This run uses the IHP SG13G2 PDK with a modified .lib file. The gates' delay, capacitance and power values were changed, so the results differ from those of the original IHP SG13G2. The other PDK files (.lef, .gds, wire RC) are unchanged.

`src/rtl/sp_request_arbiter.sv`:
```
// Round-robin merge of MLS and GEMM requests into 38-bit scratchpad FIFO entries; one-slot capture, push no earlier than the cycle after accept.
// Backpressure: fifo_full, the credit limit or a halted state holds the slots; ready drops while a slot is held or once the drain has begun.
module sp_request_arbiter #(
  parameter int MAX_OUTSTANDING = 8,
  parameter int CNT_W           = $clog2(MAX_OUTSTANDING + 1)
) (
  input  logic             CLK,
  input  logic             nRST,
  input  logic             mls_req,
  input  logic [1:0]       mls_ls,
  input  logic [3:0]       mls_rd,
  input  logic [31:0]      mls_addr,
  output logic             mls_ready,
  input  logic             gemm_req,
  input  logic             gemm_new_weight,
  input  logic [15:0]      gemm_sel,
  output logic             gemm_ready,
  input  logic             fifo_full,
  output logic             fifo_wen,
  output logic [37:0]      fifo_wdata,
  input  logic             load_complete,
  input  logic             store_complete,
  input  logic             gemm_complete,
  input  logic             halt,
  output logic             halt_done,
  output logic [CNT_W-1:0] outstanding,
  output logic             err
);

  typedef enum logic [1:0] {ST_RUN, ST_DRAIN, ST_HALTED} state_t;

  typedef struct packed {
    logic [1:0]  op;
    logic [3:0]  tag;
    logic [31:0] addr;
  } sp_entry_t;

  localparam logic [CNT_W-1:0] MAX_CNT = CNT_W'(MAX_OUTSTANDING);

  state_t           state_q, state_d;
  logic             mls_vld_q, mls_vld_d;
  sp_entry_t        mls_dat_q, mls_dat_d;
  logic             gemm_vld_q, gemm_vld_d;
  sp_entry_t        gemm_dat_q, gemm_dat_d;
  logic             last_gemm_q, last_gemm_d;
  logic [CNT_W-1:0] cnt_q, cnt_d;
  logic             err_q, err_d;

  logic             can_push, push, grant_mls, push_mls, push_gemm;
  logic             mls_acc, mls_legal, gemm_acc, underflow;
  logic [1:0]       dec;
  logic [CNT_W:0]   sum;

  always_comb begin
    can_push   = !fifo_full && (cnt_q < MAX_CNT) && (state_q != ST_HALTED);
    // MLS wins when alone, or when both are waiting and GEMM took the last push.
    grant_mls  = mls_vld_q && (!gemm_vld_q || last_gemm_q);
    push       = can_push && (mls_vld_q || gemm_vld_q);
    push_mls   = push && grant_mls;
    push_gemm  = push && !grant_mls;

    mls_ready  = (state_q == ST_RUN) && (!mls_vld_q || push_mls);
    gemm_ready = (state_q == ST_RUN) && (!gemm_vld_q || push_gemm);
    fifo_wen   = push;
    fifo_wdata = grant_mls ? mls_dat_q : gemm_dat_q;

    mls_acc    = mls_req && mls_ready;
    mls_legal  = (mls_ls == 2'b01) || (mls_ls == 2'b10);
    gemm_acc   = gemm_req && gemm_ready;

    mls_vld_d  = mls_vld_q && !push_mls;
    mls_dat_d  = mls_dat_q;
    if (mls_acc) begin
      // Illegal op codes are consumed from the requester but never stored.
      mls_vld_d = mls_legal;
      if (mls_legal) begin
        mls_dat_d.op   = mls_ls;
        mls_dat_d.tag  = mls_rd;
        mls_dat_d.addr = mls_addr;
      end
    end

    gemm_vld_d = gemm_vld_q && !push_gemm;
    gemm_dat_d = gemm_dat_q;
    if (gemm_acc) begin
      gemm_vld_d      = 1'b1;
      gemm_dat_d.op   = 2'b11;
      gemm_dat_d.tag  = {gemm_new_weight, 3'b000};
      gemm_dat_d.addr = {16'd0, gemm_sel};
    end

    last_gemm_d = push ? !grant_mls : last_gemm_q;

    dec       = 2'(load_complete) + 2'(store_complete) + 2'(gemm_complete);
    sum       = {1'b0, cnt_q} + (CNT_W + 1)'(push);
    underflow = sum < (CNT_W + 1)'(dec);
    cnt_d     = underflow ? '0 : CNT_W'(sum - (CNT_W + 1)'(dec));

    err_d = err_q || underflow || (mls_acc && !mls_legal);

    state_d = state_q;
    case (state_q)
      ST_RUN:    if (halt) state_d = ST_DRAIN;
      ST_DRAIN:  if (!mls_vld_q && !gemm_vld_q && (cnt_q == '0) && (cnt_d == '0))
                   state_d = ST_HALTED;
      ST_HALTED: state_d = ST_HALTED;
      default:   state_d = ST_RUN;
    endcase
  end

  always_ff @(posedge CLK) begin
    if (!nRST) begin
      state_q     <= ST_RUN;
      mls_vld_q   <= 1'b0;
      mls_dat_q   <= '0;
      gemm_vld_q  <= 1'b0;
      gemm_dat_q  <= '0;
      last_gemm_q <= 1'b1;
      cnt_q       <= '0;
      err_q       <= 1'b0;
    end else begin
      state_q     <= state_d;
      mls_vld_q   <= mls_vld_d;
      mls_dat_q   <= mls_dat_d;
      gemm_vld_q  <= gemm_vld_d;
      gemm_dat_q  <= gemm_dat_d;
      last_gemm_q <= last_gemm_d;
      cnt_q       <= cnt_d;
      err_q       <= err_d;
    end
  end

  assign halt_done   = (state_q == ST_HALTED);
  assign outstanding = cnt_q;
  assign err         = err_q;

endmodule

```
`config.mk`:
```
export PLATFORM = ihp-sg13g2
export DESIGN_NAME = sp_request_arbiter
export DESIGN_NICKNAME = d
export VERILOG_FILES = /design/src/rtl/sp_request_arbiter.sv
export SDC_FILE = /design/constraint.sdc
export NUM_CORES = 1
export LEC_CHECK = 0
export CORE_MARGIN = 30
export CORE_UTILIZATION = 40
export DETAILED_ROUTE_END_ITERATION = 12
export DONT_BUFFER_PORTS = 1
export GPL_TIMING_DRIVEN = 0
export LIB_FILES = /design/modified/sg13g2_stdcell_typ_1p20V_25C.lib
export MAX_ROUTING_LAYER = Metal4
export SETUP_SLACK_MARGIN = 0.4
export SLEW_MARGIN = 20
export SYNTH_ARGS = -nofsm -noshare
export SYNTH_HDL_FRONTEND = slang
export SYNTH_SLANG_ARGS = --single-unit
```
`constraint.sdc`:
```
create_clock -name CLK -period 1.8 [get_ports CLK]
set_input_delay 0.09 -clock CLK [delete_from_list [all_inputs] [get_ports CLK]]
set_output_delay 0.09 -clock CLK [all_outputs]
set_load 0.02 [all_outputs]
```
`ihp-sg13g2_excerpts/config.mk`:
```
# Excerpt of ihp-sg13g2/config.mk
# A value set with ?= is a default, which the design's own settings replace.
export DONT_USE_CELLS += \
sg13g2_lgcp_1 \
sg13g2_sighold \
sg13g2_slgcp_1 \
sg13g2_dfrbp_2
export IO_PLACER_V ?= Metal2
export IO_PLACER_H ?= Metal3
export CORE_MARGIN ?= 17.5
export PLACE_DENSITY ?= 0.65
export MIN_ROUTING_LAYER    ?= Metal2
export MAX_ROUTING_LAYER    ?= Metal5
```
`ihp-sg13g2_excerpts/tech.lef`:
```
# Excerpt of ihp-sg13g2/lef/sg13g2_tech.lef
LAYER Metal1
  TYPE ROUTING ;
  DIRECTION HORIZONTAL ;
  PITCH 0.42 ;
  WIDTH 0.16 ;
END Metal1
LAYER Metal2
  TYPE ROUTING ;
  DIRECTION VERTICAL ;
  PITCH 0.48 ;
  WIDTH 0.20 ;
END Metal2
LAYER Metal3
  TYPE ROUTING ;
  DIRECTION HORIZONTAL ;
  PITCH 0.42 ;
  WIDTH 0.20 ;
END Metal3
LAYER Metal4
  TYPE ROUTING ;
  DIRECTION VERTICAL ;
  PITCH 0.48 ;
  WIDTH 0.20 ;
END Metal4
LAYER Metal5
  TYPE ROUTING ;
  DIRECTION HORIZONTAL ;
  PITCH 0.42 ;
  WIDTH 0.20 ;
END Metal5
# Excerpt of ihp-sg13g2/lef/sg13g2_stdcell.lef
SITE CoreSite
  CLASS CORE ;
  SIZE 0.48 BY 3.78 ;
END CoreSite
```
`ihp-sg13g2_excerpts/setRC.tcl`:
```
# Excerpt of ihp-sg13g2/setRC.tcl
# kohm/um and pF/um, for estimates until the routed wires are extracted.
set_layer_rc -layer Metal2 -resistance 2.53519E-03 -capacitance 1.69121E-04
set_layer_rc -layer Metal3 -resistance 1.54329E-03 -capacitance 1.82832E-04
set_layer_rc -layer Metal4 -resistance 6.31424E-04 -capacitance 1.66454E-04
set_layer_rc -layer Metal5 -resistance 6.84051E-04 -capacitance 8.57431E-05
set_wire_rc -signal -resistance 2.07259E-03 -capacitance 1.73072E-04
set_wire_rc -clock -resistance 2.48603E-03 -capacitance 1.44812E-04
```
`ihp-sg13g2_excerpts/modified/cells.lib`:
```
/* modified .lib: these are not the original PDK's values */
/* An excerpt, not the whole library; the values are the modified ones that the flow read. It holds,
   for a selection of cell families, the type with the most total area after synthesis of the first
   run. It also covers part of the worst setup path after synthesis of the first run. Delay tables
   are given for some arcs of that path, cut to the rows and columns near its slews and loads. Where
   several tables fit an arc's edges, the slowest sets its delay; tables that set no delay on this
   path are left out. The other tables are samples, cut to their first index points. Other cells,
   attributes and tables are omitted. */
/* /design/modified/sg13g2_stdcell_typ_1p20V_25C.lib (modified) */
library (sg13g2_stdcell_typ_1p20V_25C) {
  delay_model : table_lookup;
  capacitive_load_unit (1,pf);
  leakage_power_unit : "1pW";
  time_unit : "1ns";
  voltage_unit : "1V";
  nom_voltage : 1.2;
  power_lut_template (POWER_7x7ds1) {
    variable_1 : input_transition_time;
    variable_2 : total_output_net_capacitance;
  }
  lu_table_template (TIMING_DELAY_7x7ds1) {
    variable_1 : input_net_transition;
    variable_2 : total_output_net_capacitance;
  }
  power_lut_template (passive_POWER_7x1ds1) {
    variable_1 : input_transition_time;
  }
  cell (sg13g2_a21oi_1) {
    area : 9.072;
    cell_leakage_power : 65.2519;
    pin (Y) {
      direction : "output";
      function : "!((A1*A2)+B1)";
    }
    pin (A1) {
      direction : "input";
      capacitance : 0.00385782;
      rise_capacitance : 0.00382198;
      fall_capacitance : 0.00389366;
    }
    pin (A2) {
      direction : "input";
      capacitance : 0.00390335;
      rise_capacitance : 0.00396265;
      fall_capacitance : 0.00384404;
    }
    pin (B1) {
      direction : "input";
      capacitance : 0.00368421;
      rise_capacitance : 0.00377446;
      fall_capacitance : 0.00359397;
    }
  }
  cell (sg13g2_a221oi_1) {
    area : 14.5152;
    pin (Y) {
      direction : "output";
      function : "!((A1*A2)+(B1*B2)+C1)";
      timing () {
        related_pin : "A1";
        timing_sense : negative_unate;
        timing_type : combinational;
        when : "(A2 * B1 * !B2 * !C1)";
        cell_rise (TIMING_DELAY_7x7ds1) {
          index_1 ("0.0186, 0.0966, 0.174");
          index_2 ("0.001, 0.0234");
          values ( \
            "0.10679, 0.30735", \
            "0.135137, 0.3378", \
            "0.154811, 0.360753" \
          );
        }
      }
    }
    pin (A1) {
      direction : "input";
      capacitance : 0.00379718;
      rise_capacitance : 0.0037648;
      fall_capacitance : 0.00382957;
    }
    pin (A2) {
      direction : "input";
      capacitance : 0.00384316;
      rise_capacitance : 0.00390497;
      fall_capacitance : 0.00378136;
    }
    pin (B1) {
      direction : "input";
      capacitance : 0.0037434;
      rise_capacitance : 0.00373275;
      fall_capacitance : 0.00375405;
    }
    pin (B2) {
      direction : "input";
      capacitance : 0.00386636;
      rise_capacitance : 0.00394912;
      fall_capacitance : 0.0037836;
    }
    pin (C1) {
      direction : "input";
      capacitance : 0.00365555;
      rise_capacitance : 0.00375471;
      fall_capacitance : 0.00355639;
    }
  }
  cell (sg13g2_and2_1) {
    area : 9.072;
    cell_leakage_power : 104.584;
    pin (X) {
      direction : "output";
      function : "(A*B)";
      timing () {
        related_pin : "A";
        timing_sense : positive_unate;
        timing_type : combinational;
        cell_rise (TIMING_DELAY_7x7ds1) {
          index_1 ("0.0186, 0.0966, 0.174");
          index_2 ("0.001, 0.0234, 0.039");
          values ( \
            "0.0722643, 0.147239, 0.194876", \
            "0.107351, 0.183387, 0.23094", \
            "0.130376, 0.207313, 0.255112" \
          );
        }
      }
      internal_power () {
        related_pin : "B";
        rise_power (POWER_7x7ds1) {
          index_1 ("0.0186, 0.0966");
          index_2 ("0.001, 0.0234, 0.039");
          values ( \
            "0.00564186, 0.00593244, 0.00593414", \
            "0.00546386, 0.00572398, 0.00579354" \
          );
        }
      }
    }
    pin (A) {
      direction : "input";
      capacitance : 0.0031782;
      rise_capacitance : 0.00318046;
      fall_capacitance : 0.00317593;
    }
    pin (B) {
      direction : "input";
      capacitance : 0.00317015;
      rise_capacitance : 0.00323687;
      fall_capacitance : 0.00310343;
    }
  }
  cell (sg13g2_buf_1) {
    area : 7.2576;
    cell_leakage_power : 67.2934;
    pin (X) {
      direction : "output";
      function : "A";
    }
    pin (A) {
      direction : "input";
      capacitance : 0.00221812;
      rise_capacitance : 0.00224688;
      fall_capacitance : 0.00218937;
    }
  }
  cell (sg13g2_buf_4) {
    area : 14.5152;
    pin (X) {
      direction : "output";
      function : "A";
      timing () {
        related_pin : "A";
        timing_sense : positive_unate;
        timing_type : combinational;
        cell_fall (TIMING_DELAY_7x7ds1) {
          index_1 ("0.0186, 0.0966, 0.174");
          index_2 ("0.001, 0.0936");
          values ( \
            "0.0649424, 0.131712", \
            "0.103839, 0.171657", \
            "0.129506, 0.199494" \
          );
        }
      }
    }
    pin (A) {
      direction : "input";
      capacitance : 0.00362811;
      rise_capacitance : 0.00378202;
      fall_capacitance : 0.00347421;
    }
  }
  cell (sg13g2_dfrbpq_1) {
    area : 48.9888;
    cell_leakage_power : 239.943;
    pin (Q) {
      direction : "output";
      function : "IQ";
      timing () {
        related_pin : "CLK";
        timing_sense : non_unate;
        timing_type : rising_edge;
        cell_fall (TIMING_DELAY_7x7ds1) {
          index_1 ("0.0186, 0.0966, 0.174");
          index_2 ("0.0234, 0.039, 0.0648");
          values ( \
            "0.286492, 0.333911, 0.412177", \
            "0.338189, 0.385796, 0.46402", \
            "0.372787, 0.420342, 0.498542" \
          );
        }
      }
    }
    pin (CLK) {
      direction : "input";
      capacitance : 0.00354519;
      rise_capacitance : 0.00380077;
      fall_capacitance : 0.00324701;
      internal_power () {
        rise_power (passive_POWER_7x1ds1) {
          index_1 ("0.0186, 0.0966");
          values ( \
            "0.0082851, 0.00799537" \
          );
        }
      }
    }
    pin (D) {
      direction : "input";
      capacitance : 0.00181711;
      rise_capacitance : 0.0018042;
      fall_capacitance : 0.00183004;
    }
    pin (RESET_B) {
      direction : "input";
      capacitance : 0.00651092;
      rise_capacitance : 0.00652364;
      fall_capacitance : 0.00650033;
    }
    ff (IQ,IQN) {
      clear : "RESET_B'";
      clocked_on : "CLK";
      next_state : "D";
    }
  }
  cell (sg13g2_inv_1) {
    area : 5.4432;
    cell_leakage_power : 39.692;
    pin (Y) {
      direction : "output";
      function : "!(A)";
      timing () {
        related_pin : "A";
        timing_sense : negative_unate;
        timing_type : combinational;
        cell_rise (TIMING_DELAY_7x7ds1) {
          index_1 ("0.0186, 0.0966, 0.174");
          index_2 ("0.0234, 0.039");
          values ( \
            "0.0764072, 0.115323", \
            "0.114641, 0.155108", \
            "0.144927, 0.190113" \
          );
        }
      }
    }
    pin (A) {
      direction : "input";
      capacitance : 0.00361299;
      rise_capacitance : 0.00367819;
      fall_capacitance : 0.00354779;
    }
  }
  cell (sg13g2_mux2_1) {
    area : 18.144;
    cell_leakage_power : 145.34;
    pin (X) {
      direction : "output";
      function : "(!S*A0)+(S*A1)";
      timing () {
        related_pin : "S";
        timing_sense : negative_unate;
        timing_type : combinational;
        when : "(A0 * !A1)";
        cell_fall (TIMING_DELAY_7x7ds1) {
          index_1 ("0.0966, 0.174, 0.3294");
          index_2 ("0.001, 0.0234");
          values ( \
            "0.21499, 0.297496", \
            "0.241582, 0.323941", \
            "0.279728, 0.362204" \
          );
        }
      }
      internal_power () {
        related_pin : "S";
        rise_power (POWER_7x7ds1) {
          index_1 ("0.0186, 0.0966");
          index_2 ("0.001, 0.0234, 0.039");
          values ( \
            "0.00462915, 0.00482326, 0.00483728", \
            "0.00458257, 0.00476683, 0.00479662" \
          );
        }
      }
    }
    pin (A0) {
      direction : "input";
      capacitance : 0.00275274;
      rise_capacitance : 0.00279478;
      fall_capacitance : 0.0027107;
    }
    pin (A1) {
      direction : "input";
      capacitance : 0.00285576;
      rise_capacitance : 0.00289763;
      fall_capacitance : 0.0028139;
    }
    pin (S) {
      direction : "input";
      capacitance : 0.00499981;
      rise_capacitance : 0.00504562;
      fall_capacitance : 0.00495399;
    }
  }
  cell (sg13g2_nand2_1) {
    area : 7.2576;
    cell_leakage_power : 47.1224;
    pin (Y) {
      direction : "output";
      function : "!(A*B)";
      timing () {
        related_pin : "A";
        timing_sense : negative_unate;
        timing_type : combinational;
        cell_rise (TIMING_DELAY_7x7ds1) {
          index_1 ("0.0186, 0.0966");
          index_2 ("0.001, 0.0234");
          values ( \
            "0.0270344, 0.103364", \
            "0.0520097, 0.15412" \
          );
        }
      }
    }
    pin (A) {
      direction : "input";
      capacitance : 0.00323224;
      rise_capacitance : 0.00327896;
      fall_capacitance : 0.00318553;
    }
    pin (B) {
      direction : "input";
      capacitance : 0.00333549;
      rise_capacitance : 0.00346755;
      fall_capacitance : 0.00320342;
    }
  }
  cell (sg13g2_nor2_1) {
    area : 7.2576;
    cell_leakage_power : 32.3402;
    pin (Y) {
      direction : "output";
      function : "!(A+B)";
      timing () {
        related_pin : "A";
        timing_sense : negative_unate;
        timing_type : combinational;
        cell_rise (TIMING_DELAY_7x7ds1) {
          index_1 ("0.0186, 0.0966, 0.174");
          index_2 ("0.001, 0.0234");
          values ( \
            "0.0406895, 0.167729", \
            "0.0636423, 0.197919", \
            "0.076114, 0.22426" \
          );
        }
      }
    }
    pin (A) {
      direction : "input";
      capacitance : 0.00282783;
      rise_capacitance : 0.00280133;
      fall_capacitance : 0.00285434;
    }
    pin (B) {
      direction : "input";
      capacitance : 0.00271473;
      rise_capacitance : 0.00278328;
      fall_capacitance : 0.00264617;
    }
  }
  cell (sg13g2_o21ai_1) {
    area : 9.072;
    cell_leakage_power : 50.656;
    pin (Y) {
      direction : "output";
      function : "!((A1+A2)*B1)";
      timing () {
        related_pin : "A1";
        timing_sense : negative_unate;
        timing_type : combinational;
        cell_fall (TIMING_DELAY_7x7ds1) {
          index_1 ("0.0966, 0.174, 0.3294");
          index_2 ("0.001, 0.0234, 0.039");
          values ( \
            "0.071748, 0.173024, 0.2369", \
            "0.0880883, 0.202172, 0.268572", \
            "0.109241, 0.249458, 0.323352" \
          );
        }
      }
    }
    pin (A1) {
      direction : "input";
      capacitance : 0.00310183;
      rise_capacitance : 0.00318705;
      fall_capacitance : 0.00301661;
    }
    pin (A2) {
      direction : "input";
      capacitance : 0.00307335;
      rise_capacitance : 0.00324534;
      fall_capacitance : 0.00290137;
    }
    pin (B1) {
      direction : "input";
      capacitance : 0.00295286;
      rise_capacitance : 0.00303565;
      fall_capacitance : 0.00287007;
    }
  }
  cell (sg13g2_or2_1) {
    area : 9.072;
    cell_leakage_power : 74.6817;
    pin (X) {
      direction : "output";
      function : "(A+B)";
    }
    pin (A) {
      direction : "input";
      capacitance : 0.00241938;
      rise_capacitance : 0.00241011;
      fall_capacitance : 0.00242863;
    }
    pin (B) {
      direction : "input";
      capacitance : 0.00225118;
      rise_capacitance : 0.00230198;
      fall_capacitance : 0.00220036;
    }
  }
  cell (sg13g2_or3_1) {
    area : 12.7008;
    pin (X) {
      direction : "output";
      function : "(A+B+C)";
      timing () {
        related_pin : "C";
        timing_sense : positive_unate;
        timing_type : combinational;
        cell_fall (TIMING_DELAY_7x7ds1) {
          index_1 ("0.0186, 0.0966");
          index_2 ("0.001, 0.0234");
          values ( \
            "0.172339, 0.286661", \
            "0.216197, 0.331514" \
          );
        }
      }
    }
    pin (A) {
      direction : "input";
      capacitance : 0.00254235;
      rise_capacitance : 0.00255271;
      fall_capacitance : 0.00253199;
    }
    pin (B) {
      direction : "input";
      capacitance : 0.00247708;
      rise_capacitance : 0.00251309;
      fall_capacitance : 0.00244106;
    }
    pin (C) {
      direction : "input";
      capacitance : 0.00235502;
      rise_capacitance : 0.0024494;
      fall_capacitance : 0.00226064;
    }
  }
  cell (sg13g2_tiehi) {
    area : 7.2576;
    cell_leakage_power : 33.0977;
    pin (L_HI) {
      direction : "output";
      function : "1";
    }
  }
  cell (sg13g2_xnor2_1) {
    area : 14.5152;
    cell_leakage_power : 105.174;
    pin (Y) {
      direction : "output";
      function : "!(A^B)";
      timing () {
        related_pin : "A";
        timing_sense : non_unate;
        timing_type : combinational;
        cell_rise (TIMING_DELAY_7x7ds1) {
          index_1 ("0.0186, 0.0966");
          index_2 ("0.001, 0.0234");
          values ( \
            "0.0750666, 0.257253", \
            "0.113074, 0.301645" \
          );
        }
      }
    }
    pin (A) {
      direction : "input";
      capacitance : 0.00725211;
      rise_capacitance : 0.00729492;
      fall_capacitance : 0.00720929;
    }
    pin (B) {
      direction : "input";
      capacitance : 0.00656392;
      rise_capacitance : 0.0065914;
      fall_capacitance : 0.00653644;
    }
  }
}
```
(results with the modified .lib)
==> The excerpt's cells in the synthesized netlist of the first run <==
{ "synth_cells_by_type": {"columns": ["lib_cell", "count", "area_um2"], "rows": [
  ["dfrbpq_1", 66, 3233.3],
  ["mux2_1", 71, 1288.2],
  ["and2_1", 79, 716.7],
  ["nand2_1", 15, 108.9],
  ["a21oi_1", 11, 99.8],
  ["nor2_1", 13, 94.3],
  ["o21ai_1", 10, 90.7],
  ["buf_1", 12, 87.1],
  ["xnor2_1", 3, 43.5],
  ["inv_1", 7, 38.1],
  ["a221oi_1", 2, 29.0],
  ["buf_4", 2, 29.0],
  ["or2_1", 3, 27.2],
  ["or3_1", 2, 25.4],
  ["tiehi", 1, 7.3],
  ["other types (13)", 36, 382.7],
  ["all cells", 333, 6301.3]
]} }

==> Slew, load and delay along the worst setup path after synthesis of the first run <==
OpenSTA, ideal clock, no wires.
{ "synth_launch": {"path_kind": "reg2reg", "launch_clk_at_ns": 0.0000} }
{ "synth_arcs": {"columns": ["lib_cell", "pins", "edges", "input_slew_ns", "fanout", "load_cap_pF", "arc_delay_ns", "t_out_ns"], "rows": [
  ["dfrbpq_1", "CLK to Q", "rise to fall", 0.0000, 7, 0.0377, 0.3175, 0.3175],
  ["or2_1", "A to X", "fall to fall", 0.1659, 4, 0.0099, 0.2556, 0.5731],
  ["or3_1", "C to X", "fall to fall", 0.0766, 1, 0.0035, 0.2177, 0.7908],
  ["buf_4", "A to X", "fall to fall", 0.0552, 6, 0.0249, 0.1006, 0.8914],
  ["inv_1", "A to Y", "fall to rise", 0.0362, 7, 0.0387, 0.1235, 1.0149],
  ["o21ai_1", "A1 to Y", "rise to fall", 0.1469, 2, 0.0076, 0.1147, 1.1296],
  ["a221oi_1", "A1 to Y", "fall to rise", 0.0753, 2, 0.0091, 0.2002, 1.3298],
  ["mux2_1", "S to X", "rise to fall", 0.1824, 1, 0.0038, 0.2541, 1.5839],
  ["a21oi_1", "A2 to Y", "fall to rise", 0.0484, 1, 0.0018, 0.0705, 1.6544]
]} }
{ "synth_path_end": {"arrival_ns": 1.6544, "required_ns": 1.6250, "path_slack_ns": -0.0294} }

(results with the modified .lib)
==> flow_metrics.py, run 1 <==
metrics = {
    "synthesis": {
        "syn_area_um2": 6300,
        "ys_seq_area_frac": 0.513,
        "synth_commonest_cells": "and2_1 (79), mux2_1 (71), dfrbpq_1 (66)",
        "ys_warn_count": 1,
        "synth_seq_cells": 66,
        "avgSynthCellArea_um2": 18.9,
        "synth_top_cell_area_share": 0.513,
        "synth_cell_types": 28,
        "syn-instance-count": 333,
        "yosysTopAreaCell": "dfrbpq_1",
        "synth_most_common_cell": "and2_1",
        "synth_flop_cell": "dfrbpq_1",
        "synth_area_leaders": "dfrbpq_1 (51%), mux2_1 (20%), and2_1 (11%)",
    },
    "cts": {
        "cts_tree": "built",
        "cts_max_path_buffers": 2,
        "h-tree-depth": 4,
        "clk_pin_slew_ns": 0.04,
        "numCtsBuffers": 17,
        "cts-root-buf": "buf_4",
        "cts.sinks": 66,
        "worstSkewPairLatency_ns": 0.35,
    },
    "power_and_ir_drop": {
        "vdd_drop_max_v": 0.00532,
        "p_leak_nw": 257,
        "p_switching_mw": 0.919,
        "power_density_nw_per_um2": 382,
        "power.share.combinational": 0.231,
        "p_int_mw": 2.98,
        "switching_share": 0.236,
        "power_mw": 3.90,
        "clock_power_share": 0.346,
        "seqPwrFrac": 0.423,
    },
    "finish": {
        "antenna_cells": 0,
        "areaGrowthSynthToFinish_pct": 62.0,
        "drive_gt1_frac": 0.237,
        "final_core_util": 0.656,
        "nNetsFinal": 608,
        "fin_area_um2": 10200,
    },
    "timing": {
        "drv_fanout": 1,
        "maxSlewViolCount": 0,
        "finalSetupTns_ns": -4.49,
        "fin_crit_sh": 1.16,
        "rsz0062_at_grt": "yes",
        "fin_ws_ns": -0.282,
        "fin_worst_skew_ns": 0.0112,
        "fmax_mhz": 480,
        "setup_viol": 23,
        "tightest_slew_ns": 0.348,
        "relSlewSlack": 0.861,
        "timing.final.crit_period_ns": 2.08,
        "hold_ws_ns": 0.0364,
        "final_hold_viol_count": 0,
    },
    "worst_setup_path": {
        "critPathBufInv": 7,
        "slowest_stage": "dfrbpq_2",
        "worstPathRequired_ns": 1.71,
        "crit_path_end_kind": "output pin",
        "slowest_delay_ns": 0.33,
        "critPathLaunchType": "register",
        "crit_path_max_fanout": 7,
        "crit_path_cell_trace": "or2_1 -> or3_1 -> buf_8 -> o21ai_1 -> buf_1 -> buf_1 -> buf_1 -> buf_1 -> buf_1 -> buf_2 -> and2_2",
        "crit_arrival_ns": 1.99,
        "path_class": "reg -> out",
        "cp_top_family": "simple AND/OR/NAND/NOR gates",
        "cpMostUsedCell": "buf_1",
    },
    "floorplan": {
        "fp.dieArea_um2": 34400,
        "core_area_um2": 15600,
        "row_count": 33,
        "die_h_um": 186,
        "dieWidth_um": 186,
        "taps": 0,
        "ios": 111,
        "initial_core_util": 0.405,
    },
    "detailed_routing": {
        "drc": 0,
        "wl_metal4_um": 362,
        "final_antenna_net_count": 0,
        "wl_um": 16800,
        "dr.pass1.iters": 4,
        "via_per_inst": 5.16,
        "wl_metal2_um": 9420,
        "avgRoutedWirePerCell_um": 30.2,
        "vias": 2867,
        "drt_iter0_markers": 184,
        "routed-wl-metal3_um": 6990,
    },
    "placed_design": {
        "globalplace.congestion": 0.696,
        "dp_hpwl_um": 11900,
        "portBuffers": 0,
        "dpl_cell_area_um2": 7040,
    },
    "run": {
        "drv_cap": 0,
    },
    "global_routing": {
        "gr-usage-all-layers": 0.0897,
        "gr-total-overflow": 0,
        "grt_pass1_wl_um": 23600,
        "grt_antenna_before_repair": 0,
        "grt_pass1_vias": 3007,
        "grt_start_max_net_pins": 17,
    },
    "status": {
        "run_status": "complete, but fails checks",
        "violations": "fanout limit, setup timing",
    },
    "min_path": {
        "hold_class": "in -> reg",
    },
}
==> power by group through the flow <==
stage / clock (mW) / sequential, mW / combinational, mW
2_1_floorplan: 0 / 1.65 / 0.361
4_1_cts: 1.38 / 1.65 / 0.718
6_report: 1.35 / 1.65 / 0.902
3_5_place_dp: 0 / 1.66 / 0.469
5_1_grt: 1.44 / 1.66 / 0.967
3_3_place_gp: 0 / 1.66 / 0.439
==> worst min-delay path, stage by stage <==
cell,delay [ns]
xnor2_1,0.09
a21oi_1,0.09
a21oi_1,0.07
==> layer usage <==
metal / vias to the layer above / GRT usage / share of wire
Metal1: 1550 / - / -
Metal2: 1269 / 0.165 / 0.56
Metal3: 48 / 0.0987 / 0.42
Metal4: 0 / 0.00273 / 0.022
Metal5: - / - / 0
==> final cells by class <==
cell class | count | area, µm²
Tie cell | 66 | 479
Fill cell | 708 | 5360
Sequential cell | 66 | 3240
Clock buffer | 31 | 595
Buffer | 19 | 477
Inverter | 7 | 50.8
Timing Repair Buffer | 127 | 2410
Multi-Input combinational cell | 240 | 2950
==> stage by stage <==
step                setup slack [ns]  std cells
floorplan                     0.0806        398
global placement              -0.157        398
detailed placement            -0.680        416
CTS                           -0.237        528
global route                  -0.389        556
finish                        -0.282        556
==> sequential cells by signal, summed over array words and instances (netlist names) <==
signal / count
mls_dat_q: 38
state_q: 2
err: 1
outstanding: 4
gemm_dat_q: 18
mls_vld_q: 1
gemm_vld_q: 1
last_gemm_q: 1
==> worst paths after layout <==
| check | start | depth (start not counted) | slack [ns] | to |
|---|---|---|---|---|
| worst max-delay path | outstanding[3]$_SDFF_PN0_ | 11 | -0.28 | gemm_ready |
| worst min register to register | gemm_dat_q[36]$_SDFFE_PN0P_ | 2 | 0.41 | gemm_dat_q[36]$_SDFFE_PN0P_ |
| worst min-delay path | mls_ls[0] | 3 | 0.04 | err$_SDFF_PN0_ |
| worst max register to register | outstanding[3]$_SDFF_PN0_ | 12 | -0.24 | gemm_dat_q[15]$_SDFFE_PN0P_ |
==> placed cells by master (no fill, tap or decap), types with 7 or more instances in the layout <==
cell type | netlist | layout
tiehi | 1 | 66
dfrbpq_1 | 66 | 60
and2_1 | 79 | 58
dlygate4sd3_1 | 0 | 57
mux2_1 | 71 | 54
buf_1 | 12 | 41
buf_8 | 1 | 30
buf_16 | 0 | 28
and2_2 | 0 | 21
mux2_2 | 0 | 17
buf_4 | 2 | 16
nor2_1 | 13 | 13
nand2_1 | 15 | 13
o21ai_1 | 10 | 10
nand2b_1 | 8 | 7
a21oi_1 | 11 | 7
==> repair_timing <==
item	in CTS	in global routing
resized for setup	112	53
endpoints found under the hold margin	57	2
setup buffers	26	26
hold buffers	55	2
setup endpoints to repair	101	104
pin swaps	11	15
==> cells by family (layout without fill, tap and decap cells) <==
family | Yosys count | after routing | synth area share
flip-flops | 66 | 66 | 0.513
AO/OA/AOI/OAI | 27 | 27 | 0.0420
buffers and inverters | 26 | 184 | 0.0340
XOR/XNOR | 5 | 5 | 0.0115
multiplexers | 71 | 71 | 0.204
other | 1 | 66 | 0.00115
AND/OR/NAND/NOR | 137 | 137 | 0.194
No activity file was read; power rests on OpenSTA's default activity.
==> run 2, diff against run 1 <==
--- a/config.mk
+++ b/config.mk
@@ -6,12 +6,14 @@
 export NUM_CORES = 1
 export LEC_CHECK = 0
 export CORE_MARGIN = 30
-export CORE_UTILIZATION = 40
+export CORE_UTILIZATION = 55
 export DETAILED_ROUTE_END_ITERATION = 12
 export DONT_BUFFER_PORTS = 1
 export GPL_TIMING_DRIVEN = 0
+export HOLD_SLACK_MARGIN = 0.15
 export LIB_FILES = /design/modified/sg13g2_stdcell_typ_1p20V_25C.lib
 export MAX_ROUTING_LAYER = Metal4
+export PLACE_DENSITY = 0.76
 export SETUP_SLACK_MARGIN = 0.4
 export SLEW_MARGIN = 20
 export SYNTH_ARGS = -nofsm -noshare
(results with the modified .lib)
==> flow_metrics.py, run 2 (synthesis results as in run 1) <==
metrics = {
    "cts": {
        "cts.sinks": 66,
        "numCtsBuffers": 17,
        "cts-root-buf": "buf_4",
        "cts_max_path_buffers": 2,
        "h-tree-depth": 4,
        "cts_tree": "built",
        "clk_pin_slew_ns": 0.04,
        "worstSkewPairLatency_ns": 0.35,
    },
    "placed_design": {
        "dp_hpwl_um": 11700,
        "pre_cts_ws_ns": -0.627,
        "globalplace.congestion": 0.669,
        "dpl_cell_area_um2": 7030,
        "portBuffers": 0,
    },
    "timing": {
        "setup_viol": 30,
        "tightest_slew_ns": 0.361,
        "finalSetupTns_ns": -4.09,
        "fin_crit_sh": 1.12,
        "drv_fanout": 1,
        "fin_ws_ns": -0.212,
        "relSlewSlack": 0.856,
        "timing.final.crit_period_ns": 2.01,
        "fin_worst_skew_ns": 0.00449,
        "final_hold_viol_count": 0,
        "fmax_mhz": 497,
        "rsz0062_at_grt": "yes",
        "maxSlewViolCount": 0,
    },
    "finish": {
        "nNetsFinal": 617,
        "drive_gt1_frac": 0.244,
        "regMostFlops": "mls_dat_q",
        "layout_common_cells": "tiehi (66), dfrbpq_1 (60), dlygate4sd3_1 (59)",
        "largest_register_ffs": 38,
        "final_common_cell": "tiehi",
        "fillerInstances": 261,
        "fin_area_um2": 10300,
        "antenna_cells": 0,
        "areaGrowthSynthToFinish_pct": 62.7,
    },
    "power_and_ir_drop": {
        "p_leak_nw": 116,
        "vdd_drop_max_v": 0.00523,
        "power_density_nw_per_um2": 382,
        "power_mw": 3.92,
    },
    "min_path": {
        "hold_class": "in -> reg",
    },
    "status": {
        "violations": "fanout limit, setup timing",
        "run_status": "complete, but fails checks",
    },
    "floorplan": {
        "die_h_um": 167,
        "taps": 0,
        "fp.dieArea_um2": 27900,
        "core_area_um2": 11300,
        "dieWidth_um": 167,
        "initial_core_util": 0.559,
        "row_count": 28,
        "ios": 111,
    },
    "detailed_routing": {
        "final_antenna_net_count": 0,
        "via_per_inst": 5.92,
        "drt_iter0_markers": 445,
        "avgRoutedWirePerCell_um": 33.7,
        "drc": 0,
        "wl_metal2_um": 10200,
        "wl_um": 19100,
        "dr.pass1.iters": 5,
        "vias": 3347,
        "wl_metal4_um": 1570,
        "routed-wl-metal3_um": 7290,
    },
    "worst_setup_path": {
        "critPathLaunchType": "register",
        "worstPathRequired_ns": 1.97,
        "crit_path_max_fanout": 7,
        "crit_path_end_kind": "register",
        "path_class": "reg -> reg",
        "slowest_delay_ns": 0.33,
        "crit_path_cell_trace": "or2_1 -> or3_1 -> buf_8 -> buf_4 -> buf_16 -> inv_8 -> o21ai_1 -> a221oi_1 -> mux2_1 -> a21oi_1",
        "slowest_stage": "dfrbpq_2",
        "crit_arrival_ns": 2.18,
    },
    "global_routing": {
        "grt_pass1_vias": 3178,
        "grt_start_max_net_pins": 17,
        "gr-total-overflow": 0,
        "grt_pass1_wl_um": 25000,
        "gr-usage-all-layers": 0.115,
        "grt_antenna_before_repair": 0,
    },
    "run": {
        "drv_cap": 0,
    },
}
## run 2: changes by cell type in the layout (fill, tap and decap cells not counted), moves of 2 or more
cell / previous run / this run
buf_1: 41 / 46
buf_8: 30 / 35
buf_16: 28 / 24
buf_4: 16 / 18
dlygate4sd3_1: 57 / 59
nand2_1: 13 / 11
nand2_2: 2 / 4
## run 2: metal layers
layer	global-route usage	vias up	part of all wire
Metal1	-	1562	-
Metal2	0.220	1540	0.54
Metal3	0.118	245	0.38
Metal4	0.00445	0	0.082
Metal5	-	-	0
## run 2: power breakdown
group          internal (mW)  switching (mW)  total (mW)
registers               1.60          0.0518        1.65
clock network          0.854           0.501        1.35
logic                  0.505           0.403       0.909
total                   2.96           0.956        3.92
## run 2: path summary, 6_finish.rpt
kind,from,endpoint,slack (ns),depth (start not counted)
max,outstanding[3]$_SDFF_PN0_,outstanding[2]$_SDFF_PN0_,-0.21,10
min reg2reg,gemm_dat_q[36]$_SDFFE_PN0P_,gemm_dat_q[36]$_SDFFE_PN0P_,0.41,2
min,load_complete,outstanding[2]$_SDFF_PN0_,0.23,4
max reg2reg,outstanding[3]$_SDFF_PN0_,outstanding[2]$_SDFF_PN0_,-0.21,10
## run 2: cell type report
class	count	area, µm²	area share
buffer	19	455	0.0444
clock buffer	31	595	0.0581
inverter	7	50.8	0.00496
multi-input combinational	240	2970	0.290
sequential	66	3240	0.316
tie	66	479	0.0467
timing repair buffer	136	2460	0.240
## run 2: through the flow
| step | hold slack [ns] | utilization | std cells |
|---|---|---|---|
| 2_1_floorplan | 0.214 | - | 398 |
| 3_3_place_gp | 0.219 | 0.612 | 398 |
| 3_5_place_dp | 0.239 | 0.623 | 415 |
| 4_1_cts | 0.175 | 0.863 | 546 |
| 5_1_grt | 0.220 | 0.909 | 565 |
| 6_report | 0.232 | 0.909 | 565 |
## run 2: timing repair
item,CTS,global route
setup buffers,41,19
resized for setup,120,42
endpoints found under the setup margin,100,106
hold endpoints to repair,62,0
hold buffers,59,0
pin swaps,18,15
## run 2: critical path: cells and delay by family (launching register included)
family	cells	cell delay (ns)
AND/OR/NAND/NOR	2	0.49
AO/OA/AOI/OAI	3	0.44
flip-flops	1	0.33
buffers and inverters	4	0.29
multiplexers	1	0.27
==> run 3, diff against run 2 <==
==> constraint.sdc (replaced) <==
create_clock -name CLK -period 1.8 [get_ports CLK]
set_input_delay 0.36 -clock CLK [delete_from_list [all_inputs] [get_ports CLK]]
set_output_delay 0.36 -clock CLK [all_outputs]
set_load 0.02 [all_outputs]
(results with the modified .lib)
==> flow_metrics.py, run 3 (synthesis results as in run 1) <==
metrics = {
    "worst_setup_path": {
        "crit_start": "outstanding[3]$_SDFF_PN0_",
        "crit_path_max_fanout": 7,
        "crit_path_end": "gemm_dat_q[7]$_SDFFE_PN0P_",
        "crit_arrival_ns": 2.20,
        "r2r-end": "gemm_dat_q[7]$_SDFFE_PN0P_",
        "critPathLaunchType": "register",
        "worstPathRequired_ns": 1.98,
        "r2r_cells": 12,
        "r2r_slack_ns": -0.22,
        "crit_path_end_kind": "register",
        "path_class": "reg -> reg",
        "reg2reg_from": "outstanding[3]$_SDFF_PN0_",
    },
    "finish": {
        "antenna_cells": 0,
        "layout_common_cells": "tiehi (66), dfrbpq_1 (59), and2_1 (58)",
        "drive_gt1_frac": 0.273,
        "areaGrowthSynthToFinish_pct": 43.2,
        "final_cells": 491,
        "regMostFlops": "mls_dat_q",
        "fin_area_um2": 9020,
        "largest_register_ffs": 38,
        "final_core_util": 0.800,
        "final_common_cell": "tiehi",
        "nNetsFinal": 543,
        "fillerInstances": 418,
    },
    "floorplan": {
        "core_area_um2": 11300,
        "initial_core_util": 0.559,
        "taps": 0,
        "ios": 111,
        "die_h_um": 167,
        "dieWidth_um": 167,
        "row_count": 28,
        "fp.dieArea_um2": 27900,
    },
    "timing": {
        "tightest_slew_ns": 0.371,
        "relSlewSlack": 0.852,
        "fin_crit_sh": 1.12,
        "timing.final.crit_period_ns": 2.02,
        "fin_worst_skew_ns": 0.00560,
        "fin_ws_ns": -0.216,
        "drv_fanout": 1,
        "setup_viol": 56,
        "maxSlewViolCount": 0,
        "rsz0062_at_grt": "yes",
        "final_hold_viol_count": 0,
        "fmax_mhz": 496,
    },
    "detailed_routing": {
        "wl_um": 15700,
        "drt_iter0_markers": 243,
        "vias": 2735,
        "avgRoutedWirePerCell_um": 32.1,
        "via_per_inst": 5.57,
        "dr.pass1.iters": 4,
        "drc": 0,
        "final_antenna_net_count": 0,
    },
    "power_and_ir_drop": {
        "power_density_nw_per_um2": 415,
        "power_mw": 3.75,
        "p_leak_nw": 134,
        "vdd_drop_max_v": 0.00623,
    },
    "min_path": {
        "min_path_cells": 3,
        "hold_class": "in -> reg",
    },
    "placed_design": {
        "portBuffers": 0,
        "dp_hpwl_um": 11500,
        "dpl_cell_area_um2": 7030,
        "pre_cts_ws_ns": -0.658,
        "dp_cells": 415,
        "globalplace.congestion": 0.656,
    },
    "cts": {
        "numCtsBuffers": 17,
        "clk_pin_slew_ns": 0.04,
        "cts_max_path_buffers": 2,
        "cts.sinks": 66,
        "cts_tree": "built",
        "worstSkewPairLatency_ns": 0.34,
        "h-tree-depth": 4,
        "cts-root-buf": "buf_4",
    },
    "global_routing": {
        "grt_antenna_before_repair": 0,
        "grt_start_max_net_pins": 17,
        "grt_pass1_vias": 2814,
        "gr-total-overflow": 0,
        "gr-usage-all-layers": 0.103,
        "grt_pass1_wl_um": 22400,
    },
    "status": {
        "violations": "fanout limit, setup timing",
        "run_status": "complete, but fails checks",
    },
    "run": {
        "drv_cap": 0,
    },
}
[run 3: cell types whose count changed in the layout (fill, tap and decap cells not counted)]
cell,delta
buf_2,+3
buf_16,-3
nor2_1,+1
dlygate4sd3_1,-57
buf_8,-4
dfrbpq_1,-1
a21oi_2,+2
buf_4,-1
nor2_2,-1
and2_1,+1
dfrbpq_2,+1
and2_2,-1
buf_1,-12
a21oi_1,-2
[run 3: timing repair]
action | CTS | global route
gates resized for setup | 107 | 31
endpoints found under the hold margin | 1 | 1
endpoints found under the setup margin | 102 | 106
pin swaps | 15 | 9
cloned | 0 | 0
hold buffers | 1 | 1
setup buffers | 33 | 10
[run 3: worst max-delay path, stage by stage, from the launching register on]
cell and delay (ns):
dfrbpq_2 0.33, or2_1 0.22, or3_1 0.29, buf_8 0.11, o21ai_1 0.10, buf_1 0.11, nand3_1 0.08, buf_4 0.12
buf_16 0.08, buf_16 0.08, buf_16 0.08, mux2_1 0.17, and2_1 0.10
[run 3: cell type report]
cell class	count	area (µm²)	area share
plain buffers	19	434	0.0481
flip-flops and latches	66	3250	0.360
repair buffers	62	1240	0.138
multi-input cells	240	2970	0.330
inverters	7	50.8	0.00563
tie cells	66	479	0.0531
clock buffers	31	595	0.0660
[run 3: power by group]
part	total, mW	internal [mW]	switching, mW
Sequential	1.65	1.60	0.0495
Clock	1.34	0.853	0.488
Combinational	0.755	0.403	0.352
[run 3: metrics by stage]
| stage | hold WS, ns | TNS, ns |
|---|---|---|
| 2_1_floorplan | 0.349 | 0 |
| 3_3_place_gp | 0.361 | -0.941 |
| 3_5_place_dp | 0.382 | -21.89 |
| 4_1_cts | 0.156 | -3.60 |
| 5_1_grt | 0.192 | -10.94 |
| 6_report | 0.205 | -5.49 |
[run 3: worst min path at each step]
| stage | start | endpoint | slack, ns |
|---|---|---|---|
| after floorplan | state_q[1]$_SDFFE_PN0P_ | state_q[0]$_SDFFE_PN0P_ | 0.35 |
| after detailed placement | state_q[1]$_SDFFE_PN0P_ | state_q[0]$_SDFFE_PN0P_ | 0.38 |
| after global placement | state_q[1]$_SDFFE_PN0P_ | state_q[0]$_SDFFE_PN0P_ | 0.36 |
| after CTS | mls_ls[1] | mls_dat_q[37]$_SDFFE_PN0P_ | 0.16 |
| after global routing | nRST | mls_dat_q[9]$_SDFFE_PN0P_ | 0.19 |
| final | mls_ls[1] | mls_dat_q[36]$_SDFFE_PN0P_ | 0.20 |
[run 3: layer usage]
| layer | GRT usage | vias to the layer above | wire [µm] |
|---|---|---|---|
| Metal3 | 0.108 | 90 | 6270 |
| Metal1 | - | 1424 | - |
| Metal4 | 0.00159 | 0 | 559 |
| Metal5 | - | - | 0 |
| Metal2 | 0.197 | 1221 | 8920 |
